### src/rtl/axi4l_pkg.sv
// Shared AXI4-Lite definitions.
//   - Response codes OKAY/EXOKAY/SLVERR/DECERR (BRESP/RRESP encoding).
//   - axi4l_cmd_state_t: state encoding of the command-to-AXI4-Lite master.
package axi4l_pkg;

  localparam logic [1:0] OKAY   = 2'b00;
  localparam logic [1:0] EXOKAY = 2'b01;
  localparam logic [1:0] SLVERR = 2'b10;
  localparam logic [1:0] DECERR = 2'b11;

  typedef enum logic [2:0] {
    ST_IDLE,
    ST_WR,
    ST_WR_RESP,
    ST_RD_ADDR,
    ST_RD_DATA,
    ST_RSP
  } axi4l_cmd_state_t;

endpackage

### src/rtl/axi4l_cmd_master.sv
// Single-outstanding AXI4-Lite master.
// Converts one valid/ready command into one AXI4-Lite read or write and
// returns the outcome on a valid/ready response stream. A non-responding
// slave is turned into a SLVERR response with rsp_timeout set.
//
// Ports:
//   clk, rst                  clock, synchronous active-high reset
//   cmd_valid/ready/write/addr/wdata/wstrb   command stream
//   rsp_valid/ready/rdata/resp/timeout       response stream
//   axi4l_aw*, axi4l_w*, axi4l_b*, axi4l_ar*, axi4l_r*  AXI4-Lite master side
//
// Parameter TIMEOUT: cycles from command acceptance to forced abort
// (0 disables). The AXI valid/ready of the pending channel stays up for
// exactly TIMEOUT cycles; the response appears on the following cycle.
module axi4l_cmd_master
  import axi4l_pkg::*;
#(
  parameter int TIMEOUT = 1024
) (
  input  logic        clk,
  input  logic        rst,
  input  logic        cmd_valid,
  output logic        cmd_ready,
  input  logic        cmd_write,
  input  logic [31:0] cmd_addr,
  input  logic [31:0] cmd_wdata,
  input  logic [3:0]  cmd_wstrb,
  output logic        rsp_valid,
  input  logic        rsp_ready,
  output logic [31:0] rsp_rdata,
  output logic [1:0]  rsp_resp,
  output logic        rsp_timeout,
  output logic [31:0] axi4l_awaddr,
  output logic [2:0]  axi4l_awprot,
  output logic        axi4l_awvalid,
  input  logic        axi4l_awready,
  output logic [31:0] axi4l_wdata,
  output logic [3:0]  axi4l_wstrb,
  output logic        axi4l_wvalid,
  input  logic        axi4l_wready,
  input  logic [1:0]  axi4l_bresp,
  input  logic        axi4l_bvalid,
  output logic        axi4l_bready,
  output logic [31:0] axi4l_araddr,
  output logic [2:0]  axi4l_arprot,
  output logic        axi4l_arvalid,
  input  logic        axi4l_arready,
  input  logic [31:0] axi4l_rdata,
  input  logic [1:0]  axi4l_rresp,
  input  logic        axi4l_rvalid,
  output logic        axi4l_rready
);

  localparam int CNT_W = (TIMEOUT > 0) ? $clog2(TIMEOUT + 1) : 1;
  localparam logic [CNT_W-1:0] CNT_MAX  = CNT_W'(TIMEOUT);
  // Abort fires at the end of the TIMEOUT-th busy cycle (counter is 0 in
  // the first busy cycle).
  localparam logic [CNT_W-1:0] CNT_LAST = (TIMEOUT > 0) ? CNT_W'(TIMEOUT - 1) : '0;

  axi4l_cmd_state_t state, state_nxt;

  logic             aw_done, w_done;
  logic [CNT_W-1:0] cnt;
  logic [31:0]      addr_q, wdata_q;
  logic [3:0]       wstrb_q;

  logic accept, busy, tmo_hit;
  logic aw_hs, w_hs, b_hs, ar_hs, r_hs;

  assign axi4l_awprot = 3'b000;
  assign axi4l_arprot = 3'b000;
  assign axi4l_awaddr = addr_q;
  assign axi4l_araddr = addr_q;
  assign axi4l_wdata  = wdata_q;
  assign axi4l_wstrb  = wstrb_q;

  assign aw_hs = axi4l_awvalid && axi4l_awready;
  assign w_hs  = axi4l_wvalid  && axi4l_wready;
  assign b_hs  = axi4l_bvalid  && axi4l_bready;
  assign ar_hs = axi4l_arvalid && axi4l_arready;
  assign r_hs  = axi4l_rvalid  && axi4l_rready;

  assign accept  = cmd_valid && (state == ST_IDLE);
  assign busy    = (state == ST_WR) || (state == ST_WR_RESP) ||
                   (state == ST_RD_ADDR) || (state == ST_RD_DATA);
  assign tmo_hit = (TIMEOUT != 0) && busy && (cnt == CNT_LAST);

  always_comb begin
    state_nxt     = state;
    cmd_ready     = 1'b0;
    rsp_valid     = 1'b0;
    axi4l_awvalid = 1'b0;
    axi4l_wvalid  = 1'b0;
    axi4l_bready  = 1'b0;
    axi4l_arvalid = 1'b0;
    axi4l_rready  = 1'b0;
    case (state)
      ST_IDLE: begin
        cmd_ready = !rst;
        if (cmd_valid) state_nxt = cmd_write ? ST_WR : ST_RD_ADDR;
      end
      ST_WR: begin
        axi4l_awvalid = !aw_done;
        axi4l_wvalid  = !w_done;
        if (tmo_hit)
          state_nxt = ST_RSP;
        else if ((aw_done || aw_hs) && (w_done || w_hs))
          state_nxt = ST_WR_RESP;
      end
      ST_WR_RESP: begin
        axi4l_bready = 1'b1;
        if (b_hs || tmo_hit) state_nxt = ST_RSP;
      end
      ST_RD_ADDR: begin
        axi4l_arvalid = 1'b1;
        if (tmo_hit)    state_nxt = ST_RSP;
        else if (ar_hs) state_nxt = ST_RD_DATA;
      end
      ST_RD_DATA: begin
        axi4l_rready = 1'b1;
        if (r_hs || tmo_hit) state_nxt = ST_RSP;
      end
      ST_RSP: begin
        rsp_valid = 1'b1;
        if (rsp_ready) state_nxt = ST_IDLE;
      end
      default: state_nxt = ST_IDLE;
    endcase
  end

  always_ff @(posedge clk) begin
    if (rst) begin
      state       <= ST_IDLE;
      aw_done     <= 1'b0;
      w_done      <= 1'b0;
      cnt         <= '0;
      addr_q      <= '0;
      wdata_q     <= '0;
      wstrb_q     <= '0;
      rsp_rdata   <= '0;
      rsp_resp    <= OKAY;
      rsp_timeout <= 1'b0;
    end else begin
      state <= state_nxt;

      if (accept) begin
        addr_q  <= cmd_addr;
        wdata_q <= cmd_wdata;
        wstrb_q <= cmd_wstrb;
        aw_done <= 1'b0;
        w_done  <= 1'b0;
        cnt     <= '0;
      end else if (busy) begin
        if (cnt != CNT_MAX) cnt <= cnt + CNT_W'(1);
        if (aw_hs) aw_done <= 1'b1;
        if (w_hs)  w_done  <= 1'b1;
      end

      // A real B/R handshake takes priority over a coincident timeout.
      if (b_hs) begin
        rsp_rdata   <= '0;
        rsp_resp    <= axi4l_bresp;
        rsp_timeout <= 1'b0;
      end else if (r_hs) begin
        rsp_rdata   <= axi4l_rdata;
        rsp_resp    <= axi4l_rresp;
        rsp_timeout <= 1'b0;
      end else if (tmo_hit) begin
        rsp_rdata   <= '0;
        rsp_resp    <= SLVERR;
        rsp_timeout <= 1'b1;
      end
    end
  end

endmodule

### config.mk
export PLATFORM = ihp-sg13g2
export DESIGN_NAME = axi4l_cmd_master
export DESIGN_NICKNAME = d
export VERILOG_FILES = /design/src/rtl/axi4l_pkg.sv /design/src/rtl/axi4l_cmd_master.sv
export SDC_FILE = /design/constraint.sdc
export NUM_CORES = 1
export LEC_CHECK = 0
export BUFFER_PORTS_ARGS = -buffer_cell sg13g2_buf_2
export CORE_MARGIN = 20
export CORE_UTILIZATION = 44
export DETAILED_ROUTE_END_ITERATION = 8
export PLACE_DENSITY = 0.78
export SKIP_LAST_GASP = 1
export SYNTH_ARGS = -nofsm -noshare
export SYNTH_HDL_FRONTEND = slang
export SYNTH_SLANG_ARGS = --single-unit
### constraint.sdc
create_clock -name clk -period 1.08 [get_ports clk]
set_input_delay 0.216 -clock clk [delete_from_list [all_inputs] [get_ports clk]]
set_output_delay 0.216 -clock clk [all_outputs]
set_load 0.1 [all_outputs]
# --- Word level (Yosys, flattened, before mapping) ---
# Cells that the tools add are included.
totals:
  word_cells: 74
  out_inout_bits: 148
  in_bits: 114
  regBits: 119
op_classes:
  n_eq_ne: 13
  addsub: 1
  reduce_logical: 28
  muxes: 22
ops:
  columns: ["op", "count"]
  rows:
  - ["$mux 32", 2]
  - ["$mux 3", 8]
  - ["$pmux 3 s6", 1]
  - ["$add 11x1->11 const B", 1]
  - ["$eq 11x10->1 const B", 1]
  - ["$ne 11x11->1 const B", 1]
  - ["$logic_and 1x1->1", 8]
  - ["$mux 2", 4]
  - ["$logic_or 1x1->1", 7]
  - ["$mux 1", 7]
  - ["$eq 3x2->1 const B", 2]
  - ["$eq 3x3->1 const B", 2]
  - ["$reduce_and 2->1", 3]
  - ["$reduce_and 6->1", 1]
  - ["$ne 2x1->1 const B", 2]
  - ["$ne 2x2->1 const B", 2]
  - ["$reduce_or 2->1", 2]
  - ["$eq 3x1->1 const B", 1]
  - ["$logic_not 1->1", 3]
  - ["$logic_not 3->1", 1]
  - ["$ne 3x2->1 const B", 1]
  - ["$ne 3x3->1 const B", 1]
  - ["$reduce_bool 3->1", 1]
  - ["$reduce_or 3->1", 1]
  - ["$reduce_bool 2->1", 1]

# --- Longest topological paths before layout ---
# Gate-level depths: netlist of the first run.
logic_depth:
  word_depth: 8
  depth_mapped: 9
  mapped_depth_nobuf: 5

# --- Least setup slack after synthesis of the first run ---
# No wires, ideal clock.
synth_path:
  kind: "reg-to-reg"
  from: "register state[1]"
  to: "register rsp_resp[0]"
  n_path_buf: 1
  setup_slack_ns: -0.500
  setup_time_ns: 0.120
  synth_period_minus_slack_ns: 1.580
  stages_incl_launch_ff: 7
  t_required_ns: 0.960
  t_arrival_ns: 1.460
  cell_sequence: "dfrbpq_1 > buf_2 > nand2b_1 > nor2_1 > nand3_1 > a21oi_1 > a21o_1"
synth_between:
  word_cells_on_any_way: 15
  cone_classes: "eq/ne: 4; mux: 4; reduce/logical: 7"
synth_lines:
  columns: ["item", "line", "text"]
  rows:
  - ["from (decl)", "axi4l_cmd_master.sv:60", "axi4l_cmd_state_t state, state_nxt;"]
  - ["from (signal assigned)", "axi4l_cmd_master.sv:144", "state <= state_nxt;"]
  - ["$eq 3x3->1 *", "axi4l_cmd_master.sv:97", "case (state)"]
  - ["$mux 1 *", "axi4l_cmd_master.sv:97", null]
  - ["named net axi4l_rready", "axi4l_cmd_master.sv:51", "output logic axi4l_rready"]
  - ["$logic_and 1x1->1 *", "axi4l_cmd_master.sv:81", "assign r_hs = axi4l_rvalid && axi4l_rready;"]
  - ["$mux 2", "axi4l_cmd_master.sv:164", "end else if (r_hs) begin"]
  - ["$mux 2", "axi4l_cmd_master.sv:160", "if (b_hs) begin"]
  - ["to (signal assigned)", "axi4l_cmd_master.sv:162", "rsp_resp <= axi4l_bresp;"]
  - ["to (signal assigned)", "axi4l_cmd_master.sv:166", "rsp_resp <= axi4l_rresp;"]
  - ["to (decl)", "axi4l_cmd_master.sv:31", "output logic [1:0] rsp_resp,"]
# The timed path passes the listed nets; every way through them passes the cells marked *.
# A chain may end at the register's enable or synchronous reset.

# --- Final worst setup path of the first run ---
layout_path:
  from: "register state[0]"
  to: "register wdata_q[25] (netlist: axi4l_wdata[25])"
layout_between:
  elab_chain_len: 2
layout_rtl:
  columns: ["item", "line", "text"]
  rows:
  - ["$logic_not 3->1", "axi4l_cmd_master.sv:83", "assign accept = cmd_valid && (state == ST_IDLE);"]
  - ["$logic_and 1x1->1", "axi4l_cmd_master.sv:83", null]
  - ["to (signal assigned)", "axi4l_cmd_master.sv:148", "wdata_q <= cmd_wdata;"]
  - ["to (decl)", "axi4l_cmd_master.sv:64", "logic [31:0] addr_q, wdata_q;"]
# No other way between the ends.

==> reports/metrics.yaml, run 1 <==
clock_tree:
  cts_sinks: 119
  cts_tree: "done"
  clkTransAtPathRegs_ns: 0.03
  cts-buffers-inserted: 49
  clock_path_buffers: 3
  htree_levels: 5
  clock_latency_ns: 0.36
  cts_root_buf: "sg13g2_buf_8"
yosys:
  synth_top_area_share: 0.5938
  synth_cells: 582
  synth_seq_cells: 119
  post_synthesis_sequential_area_ratio: 0.5938
  yosys.cell_types.count: 33
  syn_area_um2: 9820
  synthDominantAreaCellType: "sg13g2_dfrbpq_1"
  ys_top_cells_by_area: "sg13g2_dfrbpq_1, sg13g2_nand2_1, sg13g2_a21oi_1, sg13g2_buf_1, sg13g2_a22oi_1"
  syn-mean-instance-area_um2: 16.87
  dominantRegCellSynth: "sg13g2_dfrbpq_1"
  synth-warning-count: 1
floorplanning:
  floorplan.die.height_um: 189.4
  io_pins: 262
  die_area_um2: 35870
  chipWidth_um: 189.4
  tapcell.inserted: 0
  std_cell_rows: 38
  start_util: 0.4594
  core_um2: 21370
sta:
  final_max_tran_viols: 0
  clock_skew_ns: 0.007334
  final_clock_period_utilization_by_the_worst_path: 1.239
  final-setup-viol-count: 124
  finalHoldViolCount: 0
  final.min_clock_period_ns: 1.338
  tightestPinTransition_ns: 0.2839
  totalNegativeSetupSlack_ns: -20.01
  fanout_violations: 1
  fmax_ghz: 0.7471
  relSlewSlack: 0.8868
  unrepaired_setup_endpoints_after_global_routing: "true"
  fin_ws_ns: -0.2585
drt:
  detailedRoute.firstIterationViolations: 337
  via_count: 5642
  route.detailed.drc: 0
  drt_wirelength_um: 30710
  average_wire_per_cell_in_the_routed_design_um: 28.68
  drt_pass1_iterations: 4
  ant_nets: 0
  viasPerCell: 5.268
global_route:
  grt_antenna_before_repair: 0
  grt-ovfl-total: 0
  grt_pass1_vias: 5802
  grt_use_total: 0.1085
  maximum_number_of_pins_on_one_net_before_global_route_repair: 17
  grt_pass1_wl_um: 43790
run_status:
  violated_checks: "max-fanout violations, negative setup slack"
  run_status: "finished, violations left"
setup_path:
  arrival_ns: 1.55
  crit_path_end_kind: "register"
  worstSetupStartpointType: "register"
  path_max_fanout: 7
  timing.critical_path.required_ns: 1.29
  worst-setup-path-type: "register to register"
final_layout:
  antennaDiodeCount: 0
  design_area_um2: 16890
  synthToLayoutAreaGrowth_pct: 71.97
  post_route_cells_drive_above_1_share: 0.4967
  layout.cells.non_filler: 1071
  fin_nets: 1178
  fillCellCount: 763
power_and_ir_drop:
  p_leak_nw: 470.0
  power.density_cell_area_nw_per_um2: 1282
  peakVddDrop_v: 0.02774
place:
  placedInstanceArea_um2: 13630
  instance_count_after_placement_with_tap_cells_included: 980
  final_weighted_congestion_in_routability_driven_placement: 0.6191
  placement.io_buffers: 255
  dp.final_hpwl_um: 20740
worst_hold_path:
  min_path_type: "primary input to register"
run:
  drv.max_cap_violation_count: 0
==> through the flow <==
step | power (W) | worst slack (ns) | hold slack [ns] | util
floorplan | 0.01175 | -0.1918 | 0.2798 | -
global placement | 0.01353 | -0.07934 | 0.2851 | 0.6375
detailed placement | 0.01360 | -0.06093 | 0.2903 | 0.6375
CTS | 0.02105 | -0.2769 | 0.003860 | 0.7694
global route | 0.02228 | -0.3442 | 0.003047 | 0.7901
finish | 0.02165 | -0.2585 | 0.02459 | 0.7901
==> critical path: stages (launching register included) <==
cell and delay [ns]:
sg13g2_dfrbpq_2 0.20, sg13g2_buf_1 0.08, sg13g2_or3_1 0.15, sg13g2_buf_2 0.09, sg13g2_buf_2 0.08, sg13g2_buf_8 0.07, sg13g2_nor2_2 0.06, sg13g2_buf_8 0.11
sg13g2_buf_8 0.08, sg13g2_buf_16 0.07, sg13g2_nand2_1 0.08, sg13g2_a21oi_1 0.12
==> metal layers <==
layer | global-route usage | vias to the layer above | wire (µm)
Metal5 | 0 | - | 1
Metal1 | - | 2822 | -
Metal2 | 0.2598 | 2651 | 15550
Metal4 | 0.003966 | 2 | 1207
Metal3 | 0.1796 | 167 | 13950
==> final timing paths <==
check / slack (ns) / endpoint / cells past startpoint / startpoint
setup / recovery: -0.26 / axi4l_wdata[25] / 11 / state[0]
hold / removal: 0.02 / axi4l_araddr[31] / 3 / cmd_addr[31]
setup reg to reg: -0.26 / axi4l_wdata[25] / 11 / state[0]
hold reg to reg: 0.30 / axi4l_wdata[14] / 2 / axi4l_wdata[14]
==> final cells by class <==
type	count	area, µm²	area share
Sequential cell	119	5842	0.3460
Multi-Input combinational cell	346	3734	0.2211
Clock inverter	9	48.99	0.002901
Clock buffer	49	1504	0.08907
Timing Repair Buffer	386	4643	0.2750
Tie cell	125	907.2	0.05372
Inverter	37	206.8	0.01225
==> placed cells by master (no fill, tap or decap), drive strengths merged <==
master       netlist  routed
buf               78     434
nand2            145     145
tiehi              1     119
dfrbpq           119     119
a21oi             75      75
inv               37      46
a22oi             36      36
nor2              24      24
xor2               8       8
nand3              7       7
nor2b              7       7
nor3               7       7
and2               7       7
tielo              1       6
o21ai              4       4
nor4               4       4
nand2b             3       3
nand4              3       3
a221oi             3       3
mux2               3       3
or2                3       3
xnor2              2       2
or3                1       1
nand3b             1       1
a21o               1       1
and4               1       1
and3               1       1
dlygate4sd3        0       1
==> power breakdown <==
group          switching (W)  internal, W
logic                0.00521      0.00305
clock network        0.00180      0.00441
registers           0.000288      0.00690
total                0.00729       0.0144
==> cells in the mapped netlist, types with 3 or more instances <==
cell type        count
sg13g2_a22oi_1      36
sg13g2_nor3_1        5
sg13g2_buf_8         7
sg13g2_inv_1        36
sg13g2_nand4_1       3
sg13g2_mux2_1        3
sg13g2_buf_4         4
sg13g2_nand3_1       7
sg13g2_buf_2         5
sg13g2_buf_1        62
sg13g2_xor2_1        8
sg13g2_and2_1        7
sg13g2_or2_1         3
sg13g2_nand2_1     145
sg13g2_a21oi_1      75
sg13g2_dfrbpq_1    119
sg13g2_nor4_1        3
sg13g2_o21ai_1       4
sg13g2_nor2_1       24
sg13g2_nor2b_1       7
sg13g2_a221oi_1      3
sg13g2_nand2b_1      3
==> timing repair <==
action                     in CTS  in global routing
setup endpoints to repair     113                130
hold endpoints to repair        0                  1
setup buffers                  21                 16
hold buffers                    0                  1
pin swaps                     133                 77
gates resized for setup       166                 66
==> sequential cells by signal (all words and copies together) (netlist names) <==
signal,flops
rsp_resp,2
rsp_rdata,32
w_done,1
state,3
cnt,11
axi4l_araddr,32
axi4l_wdata,32
aw_done,1
rsp_timeout,1
axi4l_wstrb,4
==> kinds of logic (layout without fill, tap and decap cells) <==
| group | after synthesis | in the layout | share of synthesized area |
|---|---|---|---|
| xor gates and xnor gates | 10 | 10 | 0.01478 |
| and+or+nand+nor | 214 | 214 | 0.1720 |
| DFF | 119 | 119 | 0.5938 |
| buffers and inverters | 115 | 481 | 0.09388 |
| AOI/OAI and AO/OA | 119 | 119 | 0.1185 |
| muxes | 3 | 3 | 0.005544 |
| other | 2 | 125 | 0.001478 |
No activity file was read; power rests on OpenSTA's default activity.
==> run 2, diff against run 1 <==
- clock period: 1.08 -> 1.1 ns (I/O delays scaled with it)
==> reports/metrics.yaml, run 2 (synthesis gave the netlist of run 1 again) <==
run_status:
  run_status: "finished, violations left"
  violated_checks: "max-fanout violations, negative setup slack"
place:
  placement.io_buffers: 255
  final_weighted_congestion_in_routability_driven_placement: 0.6139
  placement.setup.worst_slack_ns: -0.08086
  placedInstanceArea_um2: 13490
  dp.final_hpwl_um: 20510
floorplanning:
  core_um2: 21370
  tapcell.inserted: 0
  std_cell_rows: 38
  chipWidth_um: 189.4
  start_util: 0.4594
  die_area_um2: 35870
  floorplan.die.height_um: 189.4
  io_pins: 262
run:
  drv.max_cap_violation_count: 0
drt:
  drt_pass1_iterations: 4
  route.detailed.drc: 0
  wirelength_metal2_um: 16040
  average_wire_per_cell_in_the_routed_design_um: 27.81
  drt_wirelength_um: 29610
  detailedRoute.firstIterationViolations: 366
  ant_nets: 0
  metal4WireLength_um: 1071
  metal3_length_um: 12500
  viasPerCell: 5.181
  via_count: 5518
sta:
  fin_ws_ns: -0.2244
  final_max_tran_viols: 0
  fanout_violations: 1
  smallest_hold_slack_ns: 0.02468
  relSlewSlack: 0.8979
  tightestPinTransition_ns: 0.2561
  unrepaired_setup_endpoints_after_global_routing: "true"
  final-setup-viol-count: 116
  finalHoldViolCount: 0
  fmax_ghz: 0.7550
  clock_skew_ns: 0.01463
  final_clock_period_utilization_by_the_worst_path: 1.204
  final.min_clock_period_ns: 1.324
setup_path:
  path_max_fanout: 4
  worstSetupStartpointType: "register"
  arrival_ns: 1.10
  regToRegStartpoint: "state[0]"
  timing.critical_path.required_ns: 0.88
  reg2reg_slack_ns: -0.21
  reg2reg_depth: 8
  crit_path_end_kind: "output port"
  worst-setup-path-type: "register to output port"
  rr_endpoint: "cnt[9]"
  critPathLaunch: "state[2]"
final_layout:
  layout_common_cells: "sg13g2_buf_2, sg13g2_tiehi, sg13g2_dfrbpq_1, sg13g2_nand2_1, sg13g2_buf_8"
  fin_nets: 1170
  design_area_um2: 16680
  leading_cell_type_in_the_layout_fill_and_taps_excluded: "sg13g2_buf_2"
  synthToLayoutAreaGrowth_pct: 69.88
  fillCellCount: 769
  antennaDiodeCount: 0
  post_route_cells_drive_above_1_share: 0.4901
clock_tree:
  htree_levels: 5
  cts_root_buf: "sg13g2_buf_8"
  clock_latency_ns: 0.37
  cts_tree: "done"
  cts_sinks: 119
  clock_path_buffers: 3
  cts_hold_buf: 0
  clkTransAtPathRegs_ns: 0.03
  cts-buffers-inserted: 49
power_and_ir_drop:
  p_leak_nw: 483.6
  design_power_total_w: 0.02109
  peakVddDrop_v: 0.01625
  power.density_cell_area_nw_per_um2: 1264
worst_hold_path:
  worst_hold_path.endpoint: "axi4l_wdata[3]"
  min_path_type: "primary input to register"
  worst_hold_startpoint: "cmd_wdata[3]"
  hold_depth: 3
global_route:
  grt_antenna_before_repair: 0
  maximum_number_of_pins_on_one_net_before_global_route_repair: 17
  grt_pass1_wl_um: 40520
  grt-ovfl-total: 0
  grt_pass1_vias: 5529
  grt_use_total: 0.1011
run 2: what timing repair did:
| action | in CTS | in global routing |
|---|---|---|
| pin swaps | 47 | 89 |
| endpoints found under the setup margin | 65 | 116 |
| setup buffers | 29 | 19 |
| gates resized for setup | 40 | 177 |
run 2: critical path, stage by stage, from the launching register on:
cell             delay (ns)
sg13g2_dfrbpq_2        0.20
sg13g2_buf_2           0.09
sg13g2_nor3_2          0.14
sg13g2_nor2b_2         0.18
sg13g2_buf_16          0.11
run 2: final cells by class:
cell class / instances / area [µm²] / share of cell area
Multi-Input combinational cell: 346 / 3647 / 0.2186
Timing Repair Buffer: 378 / 4500 / 0.2697
Inverter: 37 / 214.1 / 0.01283
Tie cell: 125 / 907.2 / 0.05438
Clock buffer: 51 / 1519 / 0.09104
Clock inverter: 9 / 48.99 / 0.002937
Sequential cell: 119 / 5846 / 0.3504
run 2: report_power, final:
group	internal, W	switching, W
Sequential	0.00677	0.000289
Clock	0.00435	0.00177
Combinational	0.00288	0.00503
Total	0.0140	0.00709
run 2: worst max path at each step:
stage,depth (start not counted),slack [ns],end
floorplan,6,-0.17,rsp_resp[0]
global placement,6,-0.04,state[0]
detailed placement,8,-0.08,rsp_rdata[2]
CTS,4,-0.22,axi4l_awvalid
global route,4,-0.32,axi4l_awvalid
finish,4,-0.22,axi4l_awvalid
run 2: routing by layer:
layer / vias to the layer above / part of all wire / global-route usage
Metal3: 173 / 0.42 / 0.1562
Metal2: 2536 / 0.54 / 0.2588
Metal1: 2807 / - / -
Metal5: - / 0.00017 / 0
Metal4: 2 / 0.036 / 0.0009914
run 2: stage by stage:
| step | utilization | setup TNS (ns) | instances |
|---|---|---|---|
| 4_1_cts | 0.7256 | -5.120 | 1054 |
| 2_1_floorplan | - | -2.289 | 705 |
| 3_5_place_dp | 0.6312 | -1.924 | 969 |
| 5_1_grt | 0.7805 | -21.05 | 1065 |
| 3_3_place_gp | 0.6312 | -0.3378 | 969 |
| 6_report | 0.7805 | -11.11 | 1065 |
==> run 3, diff against run 2 <==
- BUFFER_PORTS_ARGS: -buffer_cell sg13g2_buf_2 -> -buffer_cell sg13g2_buf_1
==> reports/metrics.yaml, run 3 (synthesis gave the netlist of run 1 again) <==
power_and_ir_drop:
  peakVddDrop_v: 0.02776
  power.density_cell_area_nw_per_um2: 1275
  clkPwrFrac: 0.304
  power.share.combinational: 0.342
  netSwitchingPower_w: 0.006590
  switching_share: 0.3320
  p_leak_nw: 509.2
  p_seq_frac: 0.355
  p_int_w: 0.01326
global_route:
  grt_antenna_before_repair: 0
  maximum_number_of_pins_on_one_net_before_global_route_repair: 17
  grt_pass1_wl_um: 38130
  grt_pass1_vias: 5320
  grt-ovfl-total: 0
  grt_use_total: 0.09406
final_layout:
  layout.cells.non_filler: 1065
  design_area_um2: 15570
  post-route-util: 0.7287
  layout_common_cells: "sg13g2_buf_1, sg13g2_buf_2, sg13g2_nand2_1, sg13g2_tiehi, sg13g2_dfrbpq_1"
  leading_cell_type_in_the_layout_fill_and_taps_excluded: "sg13g2_buf_1"
  post_route_cells_drive_above_1_share: 0.2732
  antennaDiodeCount: 0
  synthToLayoutAreaGrowth_pct: 58.61
  fin_nets: 1171
  fillCellCount: 908
drt:
  ant_nets: 0
  top_layer_used: "Metal5"
  detailedRoute.firstIterationViolations: 231
  metal4WireLength_um: 575
  metal3_length_um: 11530
  average_wire_per_cell_in_the_routed_design_um: 24.27
  route.detailed.drc: 0
  wirelength_metal2_um: 13720
  drt_pass1_iterations: 4
  viasPerCell: 4.800
  drt_wirelength_um: 25850
  via_count: 5112
setup_path:
  timing.critical_path.required_ns: 1.34
  rr_endpoint: "rsp_rdata[21]"
  worst-setup-path-type: "register to register"
  arrival_ns: 1.53
  path_max_fanout: 8
  cpPeakStageDelay_ns: 0.20
  reg2reg_slack_ns: -0.19
  crit_path_cell_trace: "buf_2 -> or3_1 -> buf_1 -> and2_2 -> a221oi_1 -> buf_8 -> buf_8 -> a22oi_1 -> inv_1"
  critical_path_buf_inv_count: 5
  worstSetupStartpointType: "register"
  crit_path_end_kind: "register"
  regToRegStartpoint: "state[2]"
  reg2reg_depth: 9
  path_common_cell: "sg13g2_buf_8"
  critical_path.slowest_cell: "sg13g2_a221oi_1"
  crit_path_leading_delay_family: "buffers and inverters"
place:
  dp.final_hpwl_um: 20120
  instance_count_after_placement_with_tap_cells_included: 979
  placement.setup.worst_slack_ns: -0.07645
  placedInstanceArea_um2: 13300
  placement.io_buffers: 255
  final_weighted_congestion_in_routability_driven_placement: 0.6189
clock_tree:
  clock_path_buffers: 3
  cts_root_buf: "sg13g2_buf_8"
  htree_levels: 5
  cts_tree: "done"
  clkTransAtPathRegs_ns: 0.02
  cts-buffers-inserted: 49
  cts_sinks: 119
  clock_latency_ns: 0.36
floorplanning:
  chipWidth_um: 189.4
  core_um2: 21370
  tapcell.inserted: 0
  std_cell_rows: 38
  floorplan.die.height_um: 189.4
  die_area_um2: 35870
  io_pins: 262
  start_util: 0.4594
worst_hold_path:
  min_path_type: "primary input to register"
  hold_depth: 3
  worst_hold_path.endpoint: "axi4l_araddr[26]"
  worst_hold_startpoint: "cmd_addr[26]"
run_status:
  run_status: "finished, violations left"
  violated_checks: "max-fanout violations, negative setup slack"
sta:
  unrepaired_setup_endpoints_after_global_routing: "true"
  fmax_ghz: 0.7746
  clock_skew_ns: 0.007553
  final.min_clock_period_ns: 1.291
  final_max_tran_viols: 0
  fanout_violations: 1
  relSlewSlack: 0.9079
  final-setup-viol-count: 109
  finalHoldViolCount: 0
  final_clock_period_utilization_by_the_worst_path: 1.174
  fin_ws_ns: -0.1910
  totalNegativeSetupSlack_ns: -9.981
  tightestPinTransition_ns: 0.2310
run:
  drv.max_cap_violation_count: 0
==> run 3: area by class of cell <==
cell class	count	area (µm²)	area share
Clock buffer	50	1511	0.09704
Tie cell	125	907.2	0.05825
Multi-Input combinational cell	346	3190	0.2048
Clock inverter	9	48.99	0.003145
Sequential cell	119	5842	0.3751
Timing Repair Buffer	379	3861	0.2479
Inverter	37	214.1	0.01375
==> run 3: what timing repair did <==
item,4_1_cts,5_1_grt
endpoints found under the hold margin,4,0
hold buffers,4,0
setup endpoints to repair,83,119
resized for setup,47,18
setup buffers,10,15
pin swaps,9,51
==> run 3: power by group through the flow <==
stage / clock network, W / logic [W] / registers (W)
finish: 0.00603 / 0.00678 / 0.00704
global route: 0.00631 / 0.00710 / 0.00709
CTS: 0.00609 / 0.00664 / 0.00704
detailed placement: 0 / 0.00613 / 0.00707
global placement: 0 / 0.00609 / 0.00704
floorplan: 0 / 0.00254 / 0.00894
==> run 3: per-layer routing <==
metal,vias up,global-route usage
Metal3,79,0.1510
Metal1,2800,-
Metal2,2229,0.2345
Metal4,4,0
Metal5,-,0
==> run 3: metrics by stage <==
stage / total power, W / hold WS [ns]
after floorplan: 0.01148 / 0.2798
after global placement: 0.01314 / 0.2840
after detailed placement: 0.01320 / 0.2867
after CTS: 0.01977 / 0.0008736
after global routing: 0.02050 / 0.006511
final: 0.01985 / 0.02417
==> run 3: tightest hold or removal path: stages <==
cell,delay (ns)
sg13g2_buf_1,0.05
sg13g2_nand2_1,0.03
sg13g2_a21oi_1,0.05
==> run 3: how the worst max path moves through the flow <==
stage                         from            end  slack, ns  depth (start not counted)
after floorplan           state[1]    rsp_resp[0]      -0.17                          6
after global placement      cnt[3]   rsp_rdata[5]      -0.01                          7
after detailed placement  state[1]  rsp_rdata[17]      -0.08                          8
after CTS                 state[2]   axi4l_wvalid      -0.22                          5
after global routing      state[0]   axi4l_wvalid      -0.28                          5
final                     state[2]  rsp_rdata[21]      -0.19                          9
